===== config.mk =====
export PLATFORM = ihp-sg13g2
export DESIGN_NAME = grid_arb
export DESIGN_NICKNAME = d
export VERILOG_FILES = /design/src/rtl/grid_arb.sv
export SDC_FILE = /design/constraint.sdc
export NUM_CORES = 1
export LEC_CHECK = 0
export ABC_AREA = 1
export CAP_MARGIN = 30
export CORE_UTILIZATION = 42
export CTS_CLUSTER_DIAMETER = 80
export DETAILED_ROUTE_END_ITERATION = 6
export DONT_BUFFER_PORTS = 1
export HOLD_SLACK_MARGIN = 0.02
export SLEW_MARGIN = 20
export SYNTH_ARGS = -nofsm -noshare
export SYNTH_HDL_FRONTEND = slang
export SYNTH_SLANG_ARGS = --single-unit

===== constraint.sdc =====
create_clock -name CLK -period 1.5 [get_ports CLK]
set_clock_uncertainty 0.2 [all_clocks]
set_input_delay 0.075 -clock CLK [delete_from_list [all_inputs] [get_ports CLK]]
set_output_delay 0.075 -clock CLK [all_outputs]
set_load 0.01 [all_outputs]

===== src/rtl/grid_arb.sv =====
// Grid RAM arbiter: full-grid clear sequencer, display reads, and paint writes on one single-port RAM.
// Optional starvation guard for writes is enabled by defining GRID_ARB_STARVE_GUARD_EN.
module grid_arb #(
  parameter int HSIZE  = 96,
  parameter int VSIZE  = 54,
  parameter int STARVE = 4
) (
  input  logic        CLK,
  input  logic        RESET,
  input  logic        clr_start,
  input  logic        disp_req,
  input  logic [8:0]  disp_row,
  input  logic [8:0]  disp_col,
  output logic        disp_data,
  output logic        disp_valid,
  input  logic        wr_req,
  input  logic [8:0]  wr_row,
  input  logic [8:0]  wr_col,
  output logic        wr_ack,
  output logic        busy,
  output logic [12:0] mem_addr,
  output logic        mem_we,
  output logic        mem_wdata,
  input  logic        mem_rdata
);

  typedef enum logic {IDLE, CLEAR} state_t;

  localparam logic [12:0] LAST_ADDR = 13'(HSIZE * VSIZE - 1);
  localparam logic [9:0]  HLIM      = 10'(HSIZE);
  localparam logic [9:0]  VLIM      = 10'(VSIZE);

  function automatic logic [12:0] cell_addr(input logic [8:0] row, input logic [8:0] col);
    return 13'(row) * 13'(HSIZE) + 13'(col);
  endfunction

  state_t      state_q, state_d;
  logic [12:0] clr_cnt_q, clr_cnt_d;
  logic        disp_valid_q, disp_valid_d;
  logic        disp_oob_q, disp_oob_d;

  logic [12:0] addr_c;
  logic        we_c, wdata_c, ack_c, wr_grant;
  logic        starve;
  logic        wr_in_range, disp_in_range;

  assign wr_in_range   = ({1'b0, wr_row} < VLIM) && ({1'b0, wr_col} < HLIM);
  assign disp_in_range = ({1'b0, disp_row} < VLIM) && ({1'b0, disp_col} < HLIM);

`ifdef GRID_ARB_STARVE_GUARD_EN
  localparam int unsigned CW = $clog2(STARVE + 1);
  logic [CW-1:0] wait_q, wait_d;

  assign starve = (wait_q == CW'(STARVE));

  // Counts only cycles where the write lost to a display grant.
  always_comb begin
    wait_d = wait_q;
    if (wr_grant) begin
      wait_d = '0;
    end else if (state_q == IDLE && !clr_start && wr_req && !starve) begin
      wait_d = wait_q + 1'b1;
    end
  end

  always_ff @(posedge CLK) begin
    if (!RESET) wait_q <= '0;
    else        wait_q <= wait_d;
  end
`else
  assign starve = 1'b0;
`endif

  always_comb begin
    state_d      = state_q;
    clr_cnt_d    = clr_cnt_q;
    disp_valid_d = 1'b0;
    disp_oob_d   = 1'b0;
    addr_c       = '0;
    we_c         = 1'b0;
    wdata_c      = 1'b0;
    ack_c        = 1'b0;
    wr_grant     = 1'b0;
    unique case (state_q)
      IDLE: begin
        if (clr_start) begin
          state_d   = CLEAR;
          clr_cnt_d = '0;
        end else if (disp_req && !(wr_req && starve)) begin
          disp_valid_d = 1'b1;
          if (disp_in_range) addr_c = cell_addr(disp_row, disp_col);
          else               disp_oob_d = 1'b1;
        end else if (wr_req) begin
          wr_grant = 1'b1;
          ack_c    = 1'b1;
          if (wr_in_range) begin
            addr_c  = cell_addr(wr_row, wr_col);
            we_c    = 1'b1;
            wdata_c = 1'b1;
          end
        end
      end
      CLEAR: begin
        we_c   = 1'b1;
        addr_c = clr_cnt_q;
        if (clr_cnt_q == LAST_ADDR) begin
          state_d   = IDLE;
          clr_cnt_d = '0;
        end else begin
          clr_cnt_d = clr_cnt_q + 1'b1;
        end
      end
      default: state_d = IDLE;
    endcase
  end

  always_ff @(posedge CLK) begin
    if (!RESET) begin
      state_q      <= IDLE;
      clr_cnt_q    <= '0;
      disp_valid_q <= 1'b0;
      disp_oob_q   <= 1'b0;
    end else begin
      state_q      <= state_d;
      clr_cnt_q    <= clr_cnt_d;
      disp_valid_q <= disp_valid_d;
      disp_oob_q   <= disp_oob_d;
    end
  end

  // RAM read data arrives in the cycle after the grant, so disp_data is qualified by the registered grant.
  assign busy       = RESET && (state_q == CLEAR);
  assign disp_valid = RESET && disp_valid_q;
  assign disp_data  = RESET && disp_valid_q && !disp_oob_q && mem_rdata;
  assign wr_ack     = RESET && ack_c;
  assign mem_we     = RESET && we_c;
  assign mem_wdata  = RESET && wdata_c;
  assign mem_addr   = RESET ? addr_c : '0;

endmodule


After elaboration in Yosys (flattened, before gate mapping)
Cells that the tools add are included.

Register bits: 16. Latch bits: 0. Bits in writable memories: 0. ROM bits: 0. Input port bits: 42. Output and inout bits: 19. Logic and storage cells: 55. Memories: 0.

$add $sub $neg: 3. Multiply operators: 2. Div/mod/pow operators: 0. Magnitude comparators: 4. Equal/unequal tests: 2. Shift-type cells: 0. Mux-type cells: 25. Bitwise gates (word level): 3. Reductions and logical operators: 12.

Operators by type and width (number): $mux W13 (8); $pmux W13 S2 (2); $add A13 B9 Y13 (2); $lt A9 B6 Y1 const B (2); $lt A9 B7 Y1 const B (2); $mul A9 B2 Y8 const B (2); $add A13 B1 Y13 const B (1); $eq A13 B13 Y1 const B (1); $mux W1 (13); $logic_and A1 B1 Y1 (9); $pmux W1 S2 (2); $reduce_or A4 Y1 (1); $not A1 Y1 (3); $reduce_or A3 Y1 (1); $ne A2 B2 Y1 const B (1); $logic_not A1 Y1 (1).

Longest topological paths before layout
Gate-level depths: netlist (run 1).

Depth after elaboration: 8. Depth in mapped cells: 14.

Worst setup path before layout (run 1)
OpenSTA, ideal clock, no wires.

Path type: register -> register. From: reg clr_cnt_q[0]. To: reg clr_cnt_q[12]. Library setup time: 0.122 ns. Arrival time: 1.085 ns. Data required time: 1.178 ns. Path slack: 0.093 ns. Cell stages (with the launch flop): 12. Buffers on the path: 0. Path through: dfrbpq_1 -> nand2_2 -> nor2_2 -> nand2_2 -> inv_4 -> nand3_1 -> nor2_2 -> nand4_1 -> nor2_2 -> a21oi_1 -> o21ai_1 -> o21ai_1.

Longest elaborated chain between the ends: 3. Elaborated cells on any way between the ends: 4. Classes of those cells: add/sub: 1; eq/ne: 1; mux: 2.

RTL lines: start: declaration (RTL line 38) `logic [12:0] clr_cnt_q, clr_cnt_d;`; start signal: assignment (RTL line 125) `clr_cnt_q <= clr_cnt_d;`; $add A13 B1 Y13 / $eq A13 B13 Y1 (equally long branches) (RTL line 110, 106); $mux W13 (*) (RTL line 106) `if (clr_cnt_q == LAST_ADDR) begin`; $pmux W13 S2 (*) (RTL line 84) `unique case (state_q)`.

Mark *: on every way between the ends. The rest lies on a longest branch, timed or not. A chain may end at the register's enable or synchronous reset.

Final worst setup path (run 1)
Ends and elaborated chain as after synthesis.

==> run metrics, run 1 <==
syn_area_per_cell 11.0 um2; max-slew violations 0; CTS Buf Count 5; mapped cell area 3190 um2; post-DR wirelength/cell 21.4 um; clock tree sinks 16; #FFs+latches synth 16; post-layout instance area 3680 um2; most frequent cells in the layout 58 x nand2_1, 34 x inv_1, 26 x nor2_1; H-tree depth 2; Placement Setup Slack 0.0227 ns; initial antenna violation count 0; Chip Width 122 um; vias in the first global route 1,804; antenna cells 0; # Taps 0; DIE HEIGHT 122 um; vias 1,915; # rows 22; Iter 0 DRT Violations 83; most frequent CP cell nor2_2; hold crit path type in2out; switching pwr 260 uW; first-pass GRT wire length 11,000 um; GRT overflow 0; most common cell after layout, fill and taps aside nand2_1; Combinational Power Share 0.246; largest net degree at the start of global routing 9; Clk Latency, worst-skew pair 0.18 ns; required time of the critical path 1.35 ns; Syn-to-layout area delta 15.3%; Setup CP Type reg2reg; Core ar. 7190 um2; worst reg2reg path depth 12; Int Power 849 uW; sw frac 0.234; CP cell instances nand2_2 > nor2_2 > nand2_2 > inv_4 > nand3_1 > nor2_2 > nand4_1 > nor2_2 > inv_2 > nor3_2 > o21ai_1 > o21ai_1; pwr dens 302 nW/um2; largest delay contributor family on the critical path simple AND/OR/NAND/NOR gates; RSZ-0062 raised after global routing yes; Slew headroom 0.915; Worst-Margin Slew 0.213 ns; # setup viols final 0; launch point of the worst path clr_cnt_q[0]$_SDFFE_PN0P_; post-synth cell types 29; share of layout cells above drive strength 1 0.0831; die area 14,900 um2; status finished, final reports clean; Placed Area 3350 um2; Synth warnings 1; drt via density 5.68; number of buffers added on ports 0; Sequential Power Share 0.557; largest fanout on the critical path 3; Starting Density 0.444; Routed Antenna Nets 0; CTS tree done; reg2reg start clr_cnt_q[0]$_SDFFE_PN0P_; R2R setup slack 0.01 ns; cells after synthesis 291; final worst setup slack 0.0128 ns; Worst-path clk slew 0.04 ns; Worst EP arrival 1.34 ns; DRC Markers 0; Peak VDD IR 2.57 mV; Hold Vio Cnt, Final 0; CP endpoint kind flop; Crit path depth 12; Tmin final 1.49 ns; routability cong. 0.534; leakage 0.227 uW; register area share after synthesis 0.246; final WL 7210 um; Ports 61; final setup TNS 0 ns; maxcap violations 0; critical path endpoint clr_cnt_q[12]$_SDFFE_PN0P_; Post-DP HPWL 5990 um; root buffer cell buf_4; fin nets 381; Clock Power Share 0.197; Tot GR Track Use 0.0663; reg2reg end clr_cnt_q[12]$_SDFFE_PN0P_; post-layout util 0.512; period utilization 0.991; Max stage delay cell, worst path dfrbpq_2; Clock Path Buffers 2; WP buf/inv 2; critical path's largest stage delay 0.19 ns; kind of start point of the critical path flop; drt pass-1 iters 4; pins over their fanout limit 0; FMAX 0.672 GHz
synth_stat cells:
cell type  count  share of area
nand4_1        4          0.014
dfrbpq_1      16           0.25
a221oi_1       3          0.014
nor2b_1        8          0.023
nand3b_1       5          0.020
o21ai_1       21          0.060
inv_2          1         0.0023
and2_1         3         0.0085
buf_2          1         0.0028
nor3_2         1         0.0051
tiehi          1         0.0023
nand2_2        3          0.010
a22oi_1        6          0.020
nor4_1         3          0.010
nand2_1       61           0.14
nor3_1        11          0.031
nor2b_2        1         0.0040
inv_1         35          0.060
nand2b_1      12          0.034
a21oi_1       20          0.057
xor2_1        10          0.046
nor2_2         3          0.010
nand3_1       16          0.046
xnor2_1       12          0.055
a21o_1         1         0.0040
or2_1          2         0.0057
nor2_1        28          0.064
inv_4          1         0.0034
buf_1          2         0.0046
state kept, by name, indices dropped and copies added, names as in the netlist:
signal	flops
clr_cnt_q	13
disp_oob_q	1
disp_valid_q	1
state_q	1
repair_timing:
item,CTS,global route
hold buffers,9,0
endpoints found under the hold margin,15,0
endpoints found under the setup margin,0,15
gates resized for setup,0,14
setup buffers,0,9
per-layer routing:
layer / GRT usage / wire (um) / part of all wire / up-vias
Metal3: 0.107 / 3300 / 0.46 / 32
Metal2: 0.165 / 3710 / 0.51 / 842
Metal4: 0 / 205 / 0.028 / 0
Metal5: 0 / 0 / 0 / -
Metal1: - / - / - / 1041
cell type report:
cell class	count	area [um2]
clock buffers	5	72.6
fillers	471	3510
inverters	37	210
multi-input cells	234	2190
flip-flops and latches	16	789
tie cells	16	116
repair buffers	29	294
power by group through the flow:
| stage | Sequential [uW] | Combinational, uW | Clock (uW) |
|---|---|---|---|
| after floorplan | 624 | 187 | 0 |
| after detailed placement | 621 | 235 | 0 |
| after CTS | 615 | 260 | 224 |
| after global placement | 620 | 234 | 0 |
| after global routing | 618 | 307 | 239 |
| final | 617 | 273 | 219 |
stage by stage:
| step | hold WS [ns] | instances | power (uW) |
|---|---|---|---|
| 2_1_floorplan | -0.0112 | 306 | 812 |
| 3_3_place_gp | -0.0253 | 314 | 853 |
| 3_5_place_dp | -0.0250 | 314 | 856 |
| 4_1_cts | 0.0309 | 328 | 1100 |
| 5_1_grt | 0.0398 | 337 | 1160 |
| 6_report | 0.0288 | 337 | 1110 |
how the worst min path moves through the flow:
| stage | from | endpoint | slack [ns] | cells after the start |
|---|---|---|---|---|
| final | mem_rdata | disp_data | 0.03 | 2 |
| after global routing | mem_rdata | disp_data | 0.04 | 2 |
| after CTS | mem_rdata | disp_data | 0.03 | 2 |
| after detailed placement | RESET | clr_cnt_q[8]$_SDFFE_PN0P_ | -0.03 | 2 |
| after global placement | RESET | clr_cnt_q[8]$_SDFFE_PN0P_ | -0.03 | 2 |
| after floorplan | disp_req | disp_valid_q$_SDFF_PP0_ | -0.01 | 2 |
cell families after synthesis:
kind of cell    share of synthesized area
simple gates                        0.424
xor+xnor                            0.100
flops                               0.246
compound gates                      0.155
buf+inv                            0.0729
other cells                       0.00228
No activity file was read; power rests on OpenSTA's default activity.
==> inputs of run 2 (changes only) <==
--- a/config.mk
+++ b/config.mk
@@ -12,6 +12,7 @@
 export DETAILED_ROUTE_END_ITERATION = 6
 export DONT_BUFFER_PORTS = 1
 export HOLD_SLACK_MARGIN = 0.02
+export SETUP_SLACK_MARGIN = 0.1
 export SLEW_MARGIN = 20
 export SYNTH_ARGS = -nofsm -noshare
 export SYNTH_HDL_FRONTEND = slang
==> run metrics, run 2 (synthesis results as in run 1) <==
status complete, but fails checks; failing checks hold timing; vias in the first global route 1,824; FMAX 0.700 GHz; Hold Slack -0.229 ns; Routed Antenna Nets 0; Worst-path clk slew 0.05 ns; Worst EP arrival 1.29 ns; period utilization 0.952; largest net degree at the start of global routing 11; DRT Metal2 WL 3880 um; hold crit path type in2reg; Peak VDD IR 1.54 mV; DIE HEIGHT 122 um; final worst setup slack 0.0716 ns; Tmin final 1.43 ns; routability cong. 0.526; largest fanout on the critical path 4; H-tree depth 2; CP endpoint kind flop; drt pass-1 iters 4; number of buffers added on ports 0; CTS tree done; required time of the critical path 1.36 ns; Post-DP HPWL 5850 um; Biggest register clr_cnt_q; Chip Width 122 um; root buffer cell buf_4; CTS Buf Count 5; maxcap violations 0; pwr dens 298 nW/um2; Starting Density 0.444; Core ar. 7190 um2; kind of start point of the critical path flop; RSZ-0062 raised after global routing yes; Tot GR Track Use 0.0675; Setup CP Type reg2reg; most frequent cells in the layout 45 x nand2_1, 32 x inv_1, 24 x buf_1; fin nets 389; post-layout util 0.546; Clk Latency, worst-skew pair 0.19 ns; DRC Markers 0; Hold Vio Cnt, Final 8; Iter 0 DRT Violations 88; leakage 0.215 uW; hold buffers post-CTS 7; antenna cells 0; Slew headroom 0.914; die area 14,900 um2; Worst-Margin Slew 0.216 ns; drt via density 5.53; routed wl Metal4 223 um; clock tree sinks 16; final setup TNS 0 ns; # setup viols final 0; most common cell after layout, fill and taps aside nand2_1; PnR Total Power 1170 uW; final WL 7400 um; Clock Path Buffers 2; share of layout cells above drive strength 1 0.190; WL Metal3 3280 um; pins over their fanout limit 0; Layout fillers 462; first-pass GRT wire length 11,200 um; Ports 61; # rows 22; vias 1,919; # Taps 0; max-slew violations 0; initial antenna violation count 0; max reg flops 13; Syn-to-layout area delta 23.1%; Placement Setup Slack 0.0533 ns; post-DR wirelength/cell 21.3 um; GRT overflow 0
==> run 2: cell types whose count changed in the layout (fill, tap and decap cells not counted), sizes merged <==
cell	before	now
buf	25	37
dlygate4sd2	2	0
==> run 2: metal layers <==
layer,track usage,vias to the layer above,share of wire
Metal3,0.112,32,0.44
Metal2,0.164,829,0.52
Metal5,0,-,0.0023
Metal1,-,1053,-
Metal4,0,5,0.030
==> run 2: worst max-delay path, cell delays in order, from the launching register on <==
cell and delay [ns]:
dfrbpq_2 0.19, nand2_2 0.06, nor2_2 0.06, nand2_2 0.06, inv_4 0.04, nand3_1 0.11
nor2_2 0.08, nand4_1 0.16, nor2_2 0.12, inv_2 0.06, nor3_2 0.07, o21ai_1 0.07
o21ai_1 0.04
==> run 2: where the power goes <==
part           internal, uW  switching [uW]  total [uW]
combinational           133             169         302
clock                   137             113         250
sequential              609            7.26         617
==> run 2: timing repair <==
item                                    4_1_cts  5_1_grt
resized for setup                             8       40
gates cloned                                  0        0
pin swaps                                     3       26
setup buffers                                 7       14
hold endpoints to repair                     16        8
endpoints found under the setup margin       13       21
==> run 2: area by class of cell <==
class | count | area, um2 | share of cell area
inverter | 37 | 214 | 0.0546
clock buffer | 7 | 87.1 | 0.0222
sequential | 16 | 791 | 0.202
multi-input combinational | 234 | 2320 | 0.593
tie | 16 | 116 | 0.0296
timing repair buffer | 37 | 390 | 0.0994
==> run 2: through the flow <==
stage,cell area [um2],std cells
after global placement,3360,312
final,3920,347
after floorplan,3300,306
after detailed placement,3360,312
after global routing,3920,347
after CTS,3650,333
==> run 2: final timing paths <==
| kind | from | endpoint | slack (ns) | depth (start not counted) |
|---|---|---|---|---|
| worst min register to register | clr_cnt_q[2]$_SDFFE_PN0P_ | clr_cnt_q[2]$_SDFFE_PN0P_ | 0.15 | 2 |
| worst max-delay path | clr_cnt_q[0]$_SDFFE_PN0P_ | clr_cnt_q[12]$_SDFFE_PN0P_ | 0.07 | 12 |
| worst min-delay path | RESET | clr_cnt_q[8]$_SDFFE_PN0P_ | -0.23 | 2 |
| worst max register to register | clr_cnt_q[0]$_SDFFE_PN0P_ | clr_cnt_q[12]$_SDFFE_PN0P_ | 0.07 | 12 |
